==> config.mk <==
export PLATFORM = ihp-sg13g2
export DESIGN_NAME = nuc_freq_estimator
export DESIGN_NICKNAME = d
export VERILOG_FILES = /design/src/rtl/nuc_pkg.sv /design/src/rtl/seq_divider.sv /design/src/rtl/nuc_freq_estimator.sv
export SDC_FILE = /design/constraint.sdc
export NUM_CORES = 1
export LEC_CHECK = 0
export ABC_AREA = 1
export BUFFER_PORTS_ARGS = -buffer_cell sg13g2_buf_2
export CAP_MARGIN = 20
export CORE_MARGIN = 22
export CORE_UTILIZATION = 50
export CTS_CLUSTER_SIZE = 8
export DETAILED_ROUTE_END_ITERATION = 10
export PLACE_DENSITY = 0.7
export SYNTH_ARGS = -nofsm -noshare
export SYNTH_HDL_FRONTEND = slang
export SYNTH_SLANG_ARGS = --single-unit
==> constraint.sdc <==
create_clock -name clk -period 7.05 [get_ports clk]
set_input_delay 1.41 -clock clk [delete_from_list [all_inputs] [get_ports clk]]
set_output_delay 1.41 -clock clk [all_outputs]
set_load 0.05 [all_outputs]
==> src/rtl/nuc_pkg.sv <==
// Shared definitions for the nucleotide frequency estimator and its sampler
// neighbours: symbol encodings, widths, the estimator state enum and the
// count-to-numerator scaling helper.
package nuc_pkg;

    localparam int CNT_W             = 12;              // counters and total; 4095 must fit
    localparam int PROB_W            = 10;              // sampler probability width
    localparam int PROB_MAX          = 1023;
    localparam int SAMPLER_SUM_LIMIT = 4093;            // sampler rejects prob sums above this
    localparam int NUM_W             = CNT_W + PROB_W;  // exact width of cnt*1023

    localparam logic [1:0] NUC_A = 2'b00;
    localparam logic [1:0] NUC_C = 2'b01;
    localparam logic [1:0] NUC_G = 2'b10;
    localparam logic [1:0] NUC_T = 2'b11;

    typedef enum logic [1:0] {
        ST_ACCUM  = 2'd0,
        ST_DIVIDE = 2'd1,
        ST_HOLD   = 2'd2
    } est_state_e;

    // cnt*1023 computed as cnt*1024 - cnt, so no multiplier is needed.
    function automatic logic [NUM_W-1:0] scale_count(input logic [CNT_W-1:0] cnt);
        return ({{PROB_W{1'b0}}, cnt} << PROB_W) - {{PROB_W{1'b0}}, cnt};
    endfunction

endpackage

==> src/rtl/seq_divider.sv <==
// Iterative restoring unsigned divider, one quotient bit per clock.
// Ports:
//   clk, reset          clock, async active-high reset
//   start               begin a division (honoured only when not busy)
//   dividend, divisor   operands, sampled on the start cycle
//   busy                division in progress
//   done                one-cycle pulse after the last quotient bit
//   quotient            low QUO_W bits of the quotient, valid while done
// The first quotient bit is produced on the same edge that samples start, so a
// division takes exactly DVD_W edges and a new start may be issued during done.
module seq_divider #(
    parameter int DVD_W = 22,
    parameter int DVS_W = 12,
    parameter int QUO_W = DVD_W
) (
    input  logic             clk,
    input  logic             reset,
    input  logic             start,
    input  logic [DVD_W-1:0] dividend,
    input  logic [DVS_W-1:0] divisor,
    output logic             busy,
    output logic             done,
    output logic [QUO_W-1:0] quotient
);

    localparam int SC_W = $clog2(DVD_W);

    logic [DVS_W-1:0] rem_q, rem_d;
    logic [DVS_W-1:0] dvs_q, dvs_d;
    logic [DVD_W-1:0] quo_q, quo_d;   // remaining dividend bits shift out the top, quotient bits in at the bottom
    logic [SC_W-1:0]  step_q, step_d; // steps left after the next one
    logic             busy_q, busy_d;
    logic             done_q, done_d;

    logic             fire;
    logic [DVS_W-1:0] rem_in;
    logic [DVS_W-1:0] dvs_in;
    logic [DVD_W-1:0] quo_in;
    logic [DVS_W:0]   trial;
    logic             fits;

    always_comb begin
        fire   = start && !busy_q;
        rem_in = fire ? '0       : rem_q;
        quo_in = fire ? dividend : quo_q;
        dvs_in = fire ? divisor  : dvs_q;
        trial  = {rem_in, quo_in[DVD_W-1]};
        fits   = (trial >= {1'b0, dvs_in});

        rem_d  = rem_q;
        quo_d  = quo_q;
        dvs_d  = dvs_q;
        step_d = step_q;
        busy_d = busy_q;
        done_d = 1'b0;

        if (fire || busy_q) begin
            // The partial remainder is always below the divisor, so it fits DVS_W bits.
            rem_d = fits ? DVS_W'(trial - {1'b0, dvs_in}) : trial[DVS_W-1:0];
            quo_d = {quo_in[DVD_W-2:0], fits};
            dvs_d = dvs_in;
            if (fire) begin
                busy_d = 1'b1;
                step_d = SC_W'(DVD_W - 2);
            end else if (step_q == '0) begin
                busy_d = 1'b0;
                done_d = 1'b1;
            end else begin
                step_d = step_q - 1'b1;
            end
        end
    end

    always_ff @(posedge clk or posedge reset) begin
        if (reset) begin
            rem_q  <= '0;
            dvs_q  <= '0;
            quo_q  <= '0;
            step_q <= '0;
            busy_q <= 1'b0;
            done_q <= 1'b0;
        end else begin
            rem_q  <= rem_d;
            dvs_q  <= dvs_d;
            quo_q  <= quo_d;
            step_q <= step_d;
            busy_q <= busy_d;
            done_q <= done_d;
        end
    end

    assign busy     = busy_q;
    assign done     = done_q;
    assign quotient = quo_q[QUO_W-1:0];

endmodule

==> src/rtl/nuc_freq_estimator.sv <==
// Counts A/C/G/T symbols over a window and reports each as floor(cnt*1023/total),
// ready to drive a sampler's prob_A..prob_T inputs.
// Ports:
//   clk, reset                     clock, async active-high reset
//   in_valid/in_nuc/in_last        symbol stream; in_last closes the window early
//   in_ready                       symbol accepted this cycle (registered)
//   out_valid/out_ready            result handshake
//   prob_A..prob_T, out_total      frequencies and sample count of the closed window
//
// state     | meaning
// ----------+-----------------------------------------------------------
// ST_ACCUM  | accepting symbols, counting per symbol and in total
// ST_DIVIDE | dividing A, C, G, T in turn through one shared divider
// ST_HOLD   | result presented, waiting for out_ready
module nuc_freq_estimator
    import nuc_pkg::*;
#(
    parameter int WINDOW = 1024
) (
    input  logic              clk,
    input  logic              reset,
    input  logic              in_valid,
    input  logic [1:0]        in_nuc,
    input  logic              in_last,
    output logic              in_ready,
    output logic              out_valid,
    input  logic              out_ready,
    output logic [PROB_W-1:0] prob_A,
    output logic [PROB_W-1:0] prob_C,
    output logic [PROB_W-1:0] prob_G,
    output logic [PROB_W-1:0] prob_T,
    output logic [CNT_W-1:0]  out_total
);

    localparam logic [CNT_W-1:0] WIN_LAST = CNT_W'(WINDOW - 1);

    est_state_e                  state_q, state_d;
    logic [3:0][CNT_W-1:0]       cnt_q, cnt_d;
    logic [CNT_W-1:0]            total_q, total_d;
    logic [CNT_W-1:0]            out_total_q, out_total_d;
    logic [3:0][PROB_W-1:0]      prob_q, prob_d;
    logic [1:0]                  sym_q, sym_d;
    logic                        in_ready_q, in_ready_d;
    logic                        start_q, start_d;

    logic                        accept;
    logic                        closing;
    logic                        div_start;
    logic                        div_busy;
    logic                        div_done;
    logic [1:0]                  div_sym;
    logic [NUM_W-1:0]            div_num;
    logic [PROB_W-1:0]           div_quot;

    assign accept  = (state_q == ST_ACCUM) && in_valid && in_ready_q;
    assign closing = accept && (in_last || (total_q == WIN_LAST));

    // The first division is kicked by start_q; each later one starts in the
    // done cycle of the previous symbol so the four divisions run back to back.
    assign div_start = !div_busy &&
                       (start_q || ((state_q == ST_DIVIDE) && div_done && (sym_q != 2'd3)));
    assign div_sym   = start_q ? 2'd0 : sym_q + 2'd1;
    assign div_num   = scale_count(cnt_q[div_sym]);

    seq_divider #(
        .DVD_W (NUM_W),
        .DVS_W (CNT_W),
        .QUO_W (PROB_W)
    ) u_div (
        .clk      (clk),
        .reset    (reset),
        .start    (div_start),
        .dividend (div_num),
        .divisor  (total_q),
        .busy     (div_busy),
        .done     (div_done),
        .quotient (div_quot)
    );

    always_comb begin
        state_d     = state_q;
        cnt_d       = cnt_q;
        total_d     = total_q;
        out_total_d = out_total_q;
        prob_d      = prob_q;
        sym_d       = sym_q;
        in_ready_d  = in_ready_q;
        start_d     = 1'b0;

        case (state_q)
            ST_ACCUM: begin
                in_ready_d = 1'b1;
                if (accept) begin
                    cnt_d[in_nuc] = cnt_q[in_nuc] + 1'b1;
                    total_d       = total_q + 1'b1;
                end
                if (closing) begin
                    state_d    = ST_DIVIDE;
                    in_ready_d = 1'b0;
                    start_d    = 1'b1;
                    sym_d      = 2'd0;
                end
            end
            ST_DIVIDE: begin
                in_ready_d = 1'b0;
                if (div_done) begin
                    prob_d[sym_q] = div_quot;
                    if (sym_q == 2'd3) begin
                        state_d     = ST_HOLD;
                        out_total_d = total_q;
                    end else begin
                        sym_d = sym_q + 2'd1;
                    end
                end
            end
            ST_HOLD: begin
                in_ready_d = 1'b0;
                if (out_ready) begin
                    state_d    = ST_ACCUM;
                    cnt_d      = '0;
                    total_d    = '0;
                    in_ready_d = 1'b1;
                end
            end
            default: begin
                state_d    = ST_ACCUM;
                in_ready_d = 1'b0;
            end
        endcase
    end

    always_ff @(posedge clk or posedge reset) begin
        if (reset) begin
            state_q     <= ST_ACCUM;
            cnt_q       <= '0;
            total_q     <= '0;
            out_total_q <= '0;
            prob_q      <= '0;
            sym_q       <= 2'd0;
            in_ready_q  <= 1'b0;
            start_q     <= 1'b0;
        end else begin
            state_q     <= state_d;
            cnt_q       <= cnt_d;
            total_q     <= total_d;
            out_total_q <= out_total_d;
            prob_q      <= prob_d;
            sym_q       <= sym_d;
            in_ready_q  <= in_ready_d;
            start_q     <= start_d;
        end
    end

    assign in_ready  = in_ready_q;
    assign out_valid = (state_q == ST_HOLD);
    assign prob_A    = prob_q[0];
    assign prob_C    = prob_q[1];
    assign prob_G    = prob_q[2];
    assign prob_T    = prob_q[3];
    assign out_total = out_total_q;

endmodule

==> results of run 1 <==
## cell families after synthesis
family,after synthesis
DFF,171
xor gates and xnor gates,31
and+or+nand+nor,413
AOI/OAI and AO/OA,268
buffers and inverters,173
## through the flow
stage               setup slack [ns]  utilization [%]
CTS                             3.62             57.3
floorplan                       2.53                -
global route                    3.24             57.3
global placement                3.50             52.4
finish                          3.62             57.3
detailed placement              3.38             52.4
## final cells by class
cell class              count  area, µm²  area share (%)
clock buffers              49       1500            8.29
flip-flops and latches    171       8380            46.2
inverters                 126        711            3.92
repair buffers            143       1150            6.32
multi-input cells         712       6340            34.9
clock inverters            11       59.9           0.330
## synth_stat cells, drive strengths merged
cell type	count
dfrbpq	171
xor2	11
and2	5
buf	47
nor2b	4
nor3	22
nand2	184
nand2b	24
nand3	39
o21ai	127
inv	126
nand3b	2
nor2	127
a21oi	103
a22oi	28
a221oi	8
a21o	2
nand4	6
xnor2	20
## routing by layer
metal   share of wire (%)  global-route usage (%)  wire length [µm]  up-vias
Metal1                  -                       -                 -     3900
Metal2                 51                    20.8             15800     3494
Metal5                  0                       0                 0        -
Metal3                 46                    14.2             14500      143
Metal4                2.9                  0.0817               911        0
## critical path, delay by kind of cell, from the launching register on
kind / cells / cell delay [ns]
flops: 1 / 0.18
buf+inv: 5 / 0.87
simple gates: 24 / 2.04
compound gates: 2 / 0.23
## sequential cells by signal (all words and copies together) (netlist names)
register	cells
cnt_q	48
in_ready	1
out_total	12
prob_A	10
prob_C	10
prob_G	10
prob_T	10
start_q	1
state_q	2
sym_q	2
total_q	12
u_div.busy	1
u_div.done	1
u_div.dvs_q	12
u_div.quo_q	22
u_div.rem_q	12
u_div.step_q	5
## report_power, final
part	internal [mW]	total (mW)	switching, mW
Clock	0.678	1.00	0.324
Sequential	1.72	1.82	0.0965
Combinational	0.456	1.42	0.960
## path summary, 6_finish.rpt
kind | depth (start not counted) | from | slack, ns | end
hold / removal | 2 | total_q[8] | 0.29 | total_q[8]
setup / recovery | 31 | sym_q[1] | 3.62 | u_div.rem_q[10]
hold reg to reg | 2 | total_q[8] | 0.29 | total_q[8]
max in group asynchronous | 8 | reset | 4.54 | u_div.quo_q[1]
min in group asynchronous | 2 | reset | 1.28 | cnt_q[40]
setup reg to reg | 31 | sym_q[1] | 3.62 | u_div.rem_q[10]
==> impl_metrics.env, run 1 <==
export IMPL_clockRootBuffer="buf_8"
export IMPL_numClockSinks=171
export IMPL_finalCritPeriodShare_pct=48.7
export IMPL_max_freq_mhz=292
export IMPL_ioPinCount=61
export IMPL_io_buffer_count=60
export IMPL_ant_nets=0
export IMPL_avgSynthCellArea_um2=15.1
export IMPL_hold_viol=0
export IMPL_vias=7537
export IMPL_place_gp_congestion=0.475
export IMPL_clk_latency_ns=0.37
export IMPL_cts_buffers=49
export IMPL_synth_top_area_cell="dfrbpq_1"
export IMPL_critPathKind="reg -> reg"
export IMPL_drtIter0Drc=454
export IMPL_routedWlPerCell_um=25.8
export IMPL_worstPathArrival_ns=3.67
export IMPL_synthCells=1056
export IMPL_failed_checks="fanout limit"
export IMPL_final_common_cell="dfrbpq_1"
export IMPL_crit_required_ns=7.29
export IMPL_slowest_delay_ns=0.24
export IMPL_drcViolationCount=0
export IMPL_fin_cells=1212
export IMPL_muxShareOfSynthArea_pct=0
export IMPL_die_area_mm2=0.0495
export IMPL_tap_cell_count=0
export IMPL_synthSimpleGateAreaFrac_pct=21.0
export IMPL_vias_per_cell=6.22
export IMPL_path_common_cell="nand2_2"
export IMPL_synth_compound_area_share_pct=15.9
export IMPL_synth_distinct_cells=29
export IMPL_synth_comb_area_leader="simple AND/OR/NAND/NOR gates"
export IMPL_hold_path_class="reg -> reg"
export IMPL_track_usage_pct=8.60
export IMPL_diodes=0
export IMPL_worst_hold_slack_ns=0.291
export IMPL_fanout_violations=1
export IMPL_power_total_mw=4.24
export IMPL_grt_first_pass_wirelength_mm=49.4
export IMPL_drive_above_1_share_pct=12.9
export IMPL_core_area_mm2=0.0316
export IMPL_worstPathMaxFanout=8
export IMPL_cts_tree="built"
export IMPL_synth_area_top_cells="dfrbpq_1 53%, o21ai_1 7.2%, nand2_1 6.8%, a21oi_1 5.9%, nor2_1 5.6%"
export IMPL_synth_seq_cells=171
export IMPL_yosys_warnings=1
export IMPL_syn2layout_area_growth_pct=13.8
export IMPL_overflow=0
export IMPL_worst_path_max_delay_cell="buf_1"
export IMPL_finalSetupViolations=0
export IMPL_die_w_um=223
export IMPL_fin_nets=1210
export IMPL_slew_violations=0
export IMPL_clock_skew_ns=0.00533
export IMPL_grt_max_degree=17
export IMPL_final_cell_mix="171 x dfrbpq_1, 149 x nand2_1, 131 x inv_1"
export IMPL_grt_pass1_vias=7658
export IMPL_cp_end_kind="register"
export IMPL_synthesis_area_mm2=0.0159
export IMPL_synth_top_cell_area_share_pct=52.6
export IMPL_leakage_nw=951
export IMPL_cap_viol_max_count=0
export IMPL_ir_drop_uv=5450
export IMPL_antenna_found_initial=0
export IMPL_synth_xor_area_share_pct=2.82
export IMPL_postPlaceCellArea_mm2=0.0166
export IMPL_power_density_mw_per_mm2=234
export IMPL_tns_ns=0
export IMPL_cts_setup_buffers=0
export IMPL_start_kind="register"
export IMPL_fillers=1712
export IMPL_worstMarginPinSlew_ns=0.445
export IMPL_ys_seq_area_share_pct=52.6
export IMPL_rsz0062_at_grt="no"
export IMPL_die_height_um=223
export IMPL_post_cts_resized=0
export IMPL_core_rowCount=47
export IMPL_fin_crit_ns=3.43
export IMPL_dp_hpwl_mm=23.7
export IMPL_wl_mm=31.2
export IMPL_cts_hold_buffers=0
export IMPL_htreeDepth=5
export IMPL_path_clk_slew_ns=0.03
export IMPL_relSlewSlack_pct=82.2
export IMPL_clk_path_buf_depth=3
export IMPL_start_util_pct=50.4
export IMPL_status="finished, violations left"
export IMPL_placed_cells=1152
export IMPL_fin_area_mm2=0.0181
export IMPL_first_pass_iters=4
export IMPL_synth_nets=1063
Power figures use the tool's default switching activity.
==> inputs of run 2 (changes only) <==
--- a/config.mk
+++ b/config.mk
@@ -5,14 +5,14 @@
 export SDC_FILE = /design/constraint.sdc
 export NUM_CORES = 1
 export LEC_CHECK = 0
-export ABC_AREA = 1
+export ABC_AREA = 0
 export BUFFER_PORTS_ARGS = -buffer_cell sg13g2_buf_2
 export CAP_MARGIN = 20
 export CORE_MARGIN = 22
 export CORE_UTILIZATION = 50
 export CTS_CLUSTER_SIZE = 8
 export DETAILED_ROUTE_END_ITERATION = 10
-export PLACE_DENSITY = 0.7
+export PLACE_DENSITY = 0.72
 export SYNTH_ARGS = -nofsm -noshare
 export SYNTH_HDL_FRONTEND = slang
 export SYNTH_SLANG_ARGS = --single-unit
==> constraint.sdc (replaced) <==
create_clock -name clk -period 2.8 [get_ports clk]
set_input_delay 0.56 -clock clk [delete_from_list [all_inputs] [get_ports clk]]
set_output_delay 0.56 -clock clk [all_outputs]
set_load 0.05 [all_outputs]
==> run 2 against run 1 <==
  * The flow still finishes with violations (fanout limit)
  * Utilization decreased by 1.3 points
  * Non-clock buffer count up 29
  * Clock skew up 0.0043 ns
  * First-iteration DRC count down 26%
  * Critical endpoint is now u_div.rem_q[3]
==> impl_metrics.env, run 2 <==
export IMPL_status="finished, violations left"
export IMPL_failed_checks="fanout limit"
export IMPL_crit_buf_inv=5
export IMPL_cp_top_family="simple AND/OR/NAND/NOR gates"
export IMPL_crit_required_ns=3.05
export IMPL_drcViolationCount=0
export IMPL_setup_slack_ns=0.302
export IMPL_die_w_um=230
export IMPL_core_area_mm2=0.0344
export IMPL_synthesis_area_mm2=0.0173
export IMPL_path_clk_slew_ns=0.03
export IMPL_finalSetupViolations=0
export IMPL_p_sw_mw=0.844
export IMPL_clockRootBuffer="buf_8"
export IMPL_worstPathMaxFanout=8
export IMPL_rsz0062_at_grt="no"
export IMPL_pwr_share_comb_pct=1.2
export IMPL_cts_hold_buffers=0
export IMPL_fanout_violations=1
export IMPL_place_gp_congestion=0.482
export IMPL_tap_cell_count=0
export IMPL_postPlaceCellArea_mm2=0.0177
export IMPL_synth_xor_area_share_pct=4.62
export IMPL_synthCells=1001
export IMPL_die_height_um=230
export IMPL_dp_hpwl_mm=23.6
export IMPL_grt_first_pass_wirelength_mm=49.8
export IMPL_synth_most_common_cell="dfrbpq_1"
export IMPL_ioPinCount=61
export IMPL_path_cells="buf_2 -> buf_1 -> buf_1 -> nand2b_1 -> nand3_1 -> nand3_1 -> and4_1 -> nand4_1 -> nand2_2 -> o21ai_1 -> a21oi_2 -> buf_2 -> buf_1 -> nor2_1 -> a21oi_1 -> o21ai_1"
export IMPL_use_metal3_pct=13.0
export IMPL_clk_latency_ns=0.37
export IMPL_numClockSinks=171
export IMPL_hold_viol=0
export IMPL_tns_ns=0
export IMPL_diodes=0
export IMPL_overflow=0
export IMPL_avgSynthCellArea_um2=17.3
export IMPL_crit_end="u_div.rem_q[3]"
export IMPL_final_cell_mix="171 x dfrbpq_1, 111 x o21ai_1, 107 x buf_1"
export IMPL_sw_frac_of_total_pct=14.4
export IMPL_fin_crit_ns=2.50
export IMPL_largest_reg_flops=48
export IMPL_synth_compound_area_share_pct=11.8
export IMPL_worstPathArrival_ns=2.75
export IMPL_max_freq_mhz=400
export IMPL_core_rowCount=49
export IMPL_slowest_delay_ns=0.22
export IMPL_cp_end_kind="register"
export IMPL_clock_skew_ns=0.00960
export IMPL_grt_use_metal4_pct=0.0761
export IMPL_vias_per_cell=6.66
export IMPL_synthSimpleGateAreaFrac_pct=16.7
export IMPL_synth_top_cell_area_share_pct=48.4
export IMPL_largest_register="cnt_q"
export IMPL_synth_main_ff_cell="dfrbpq_1"
export IMPL_cap_viol_max_count=0
export IMPL_wl_mm=31.5
export IMPL_p_int_mw=5.03
export IMPL_grt_pass1_vias=7566
export IMPL_power_density_mw_per_mm2=305
export IMPL_worstMarginPinSlew_ns=0.558
export IMPL_yosys_warnings=1
export IMPL_ys_seq_area_share_pct=48.4
export IMPL_synth_area_top_cells="dfrbpq_1 48%, mux2_1 9.4%, o21ai_1 5.8%, nand3_1 3.8%, buf_1 3.4%"
export IMPL_vias=7522
export IMPL_worst_path_max_delay_cell="dfrbpq_1"
export IMPL_power_frac_clock_pct=42.7
export IMPL_drive_above_1_share_pct=11.0
export IMPL_synth_comb_area_leader="simple AND/OR/NAND/NOR gates"
export IMPL_power_total_mw=5.88
export IMPL_reg_largest_list="cnt_q x48, u_div.quo_q x22"
export IMPL_htreeDepth=5
export IMPL_cts_tree="built"
export IMPL_ir_drop_uv=4140
export IMPL_die_area_mm2=0.0529
export IMPL_track_usage_pct=8.02
export IMPL_finalCritPeriodShare_pct=89.2
export IMPL_start_util_pct=50.3
export IMPL_reg2reg_slack_ns=0.30
export IMPL_cts_setup_buffers=0
export IMPL_startpoint="sym_q[1]"
export IMPL_path_common_cell="buf_1"
export IMPL_r2r_end="u_div.rem_q[3]"
export IMPL_fillers=1810
export IMPL_synth_nets=1008
export IMPL_slew_violations=0
export IMPL_gr_usage_metal2_pct=19.7
export IMPL_synth_seq_cells=171
export IMPL_fin_area_mm2=0.0193
export IMPL_routedWlPerCell_um=27.9
export IMPL_final_common_cell="dfrbpq_1"
export IMPL_clk_path_buf_depth=3
export IMPL_synth_distinct_cells=37
export IMPL_hold_path_class="reg -> reg"
export IMPL_first_pass_iters=4
export IMPL_leakage_nw=1070
export IMPL_muxShareOfSynthArea_pct=12.1
export IMPL_path_depth=16
export IMPL_antenna_found_initial=0
export IMPL_cts_buffers=49
export IMPL_io_buffer_count=60
export IMPL_r2r_cells=16
export IMPL_grt_max_degree=17
export IMPL_post_cts_resized=0
export IMPL_seqPwrFrac_pct=56.1
export IMPL_fin_nets=1128
export IMPL_drtIter0Drc=338
export IMPL_critPathKind="reg -> reg"
export IMPL_syn2layout_area_growth_pct=11.5
export IMPL_start_kind="register"
export IMPL_synth_commonest_cells="171 x dfrbpq_1, 111 x o21ai_1, 90 x mux2_1"
export IMPL_top_usage_layer="Metal2"
export IMPL_synth_top_area_cell="dfrbpq_1"
export IMPL_rr_startpoint="sym_q[1]"
export IMPL_ant_nets=0
export IMPL_final_util_pct=56.1
export IMPL_relSlewSlack_pct=77.7
export IMPL_place_worst_setup_slack_ns=0.237
-- run 2: cell types whose count changed in the layout (fill, tap and decap cells not counted), sizes merged, moves of 16 or more --
cell,before,now
nand2,184,72
inv,137,40
mux2,0,90
nor2,127,61
a21oi,103,56
nand3,39,72
buf,192,221
o21ai,127,111
xor2,11,27
-- run 2: kinds of logic after synthesis --
kind of cell | count (synthesis)
flip-flops | 171
buffers and inverters | 132
multiplexers | 102
AND/OR/NAND/NOR | 332
XOR/XNOR | 55
AO/OA/AOI/OAI | 209
-- run 2: power by group through the flow --
stage	sequential (mW)	combinational (mW)	clock (mW)
detailed placement	3.33	0.0695	0
CTS	3.30	0.0697	2.54
finish	3.30	0.0693	2.51
global route	3.30	0.0742	2.65
global placement	3.33	0.0688	0
floorplan	3.34	0.0465	0
-- run 2: layout make-up --
cell class	count	area, µm²	area share, %
Timing Repair Buffer	172	1370	7.08
Inverter	29	161	0.837
Clock buffer	49	1500	7.80
Sequential cell	171	8380	43.4
Multi-Input combinational cell	698	7820	40.5
Clock inverter	11	59.9	0.310
-- run 2: routing by layer --
| layer | wire length [µm] | part of all wire [%] | vias up |
|---|---|---|---|
| Metal1 | - | - | 3863 |
| Metal2 | 16000 | 51 | 3453 |
| Metal3 | 14600 | 46 | 202 |
| Metal4 | 969 | 3.1 | 4 |
| Metal5 | 20 | 0.063 | - |
-- run 2: worst min-delay path by stage --
stage / from / end / cells after the start
floorplan: state_q[1] / state_q[0] / 1
global placement: state_q[1] / state_q[0] / 1
detailed placement: state_q[1] / state_q[0] / 1
CTS: state_q[1] / state_q[0] / 1
global route: u_div.quo_q[12] / u_div.quo_q[13] / 2
finish: state_q[1] / state_q[0] / 1
-- run 2: per-stage QoR --
step,cells,hold WS [ns]
6_report,1130,0.295
5_1_grt,1130,0.304
4_1_cts,1127,0.294
3_5_place_dp,1067,0.281
3_3_place_gp,1067,0.274
2_1_floorplan,1001,0.259
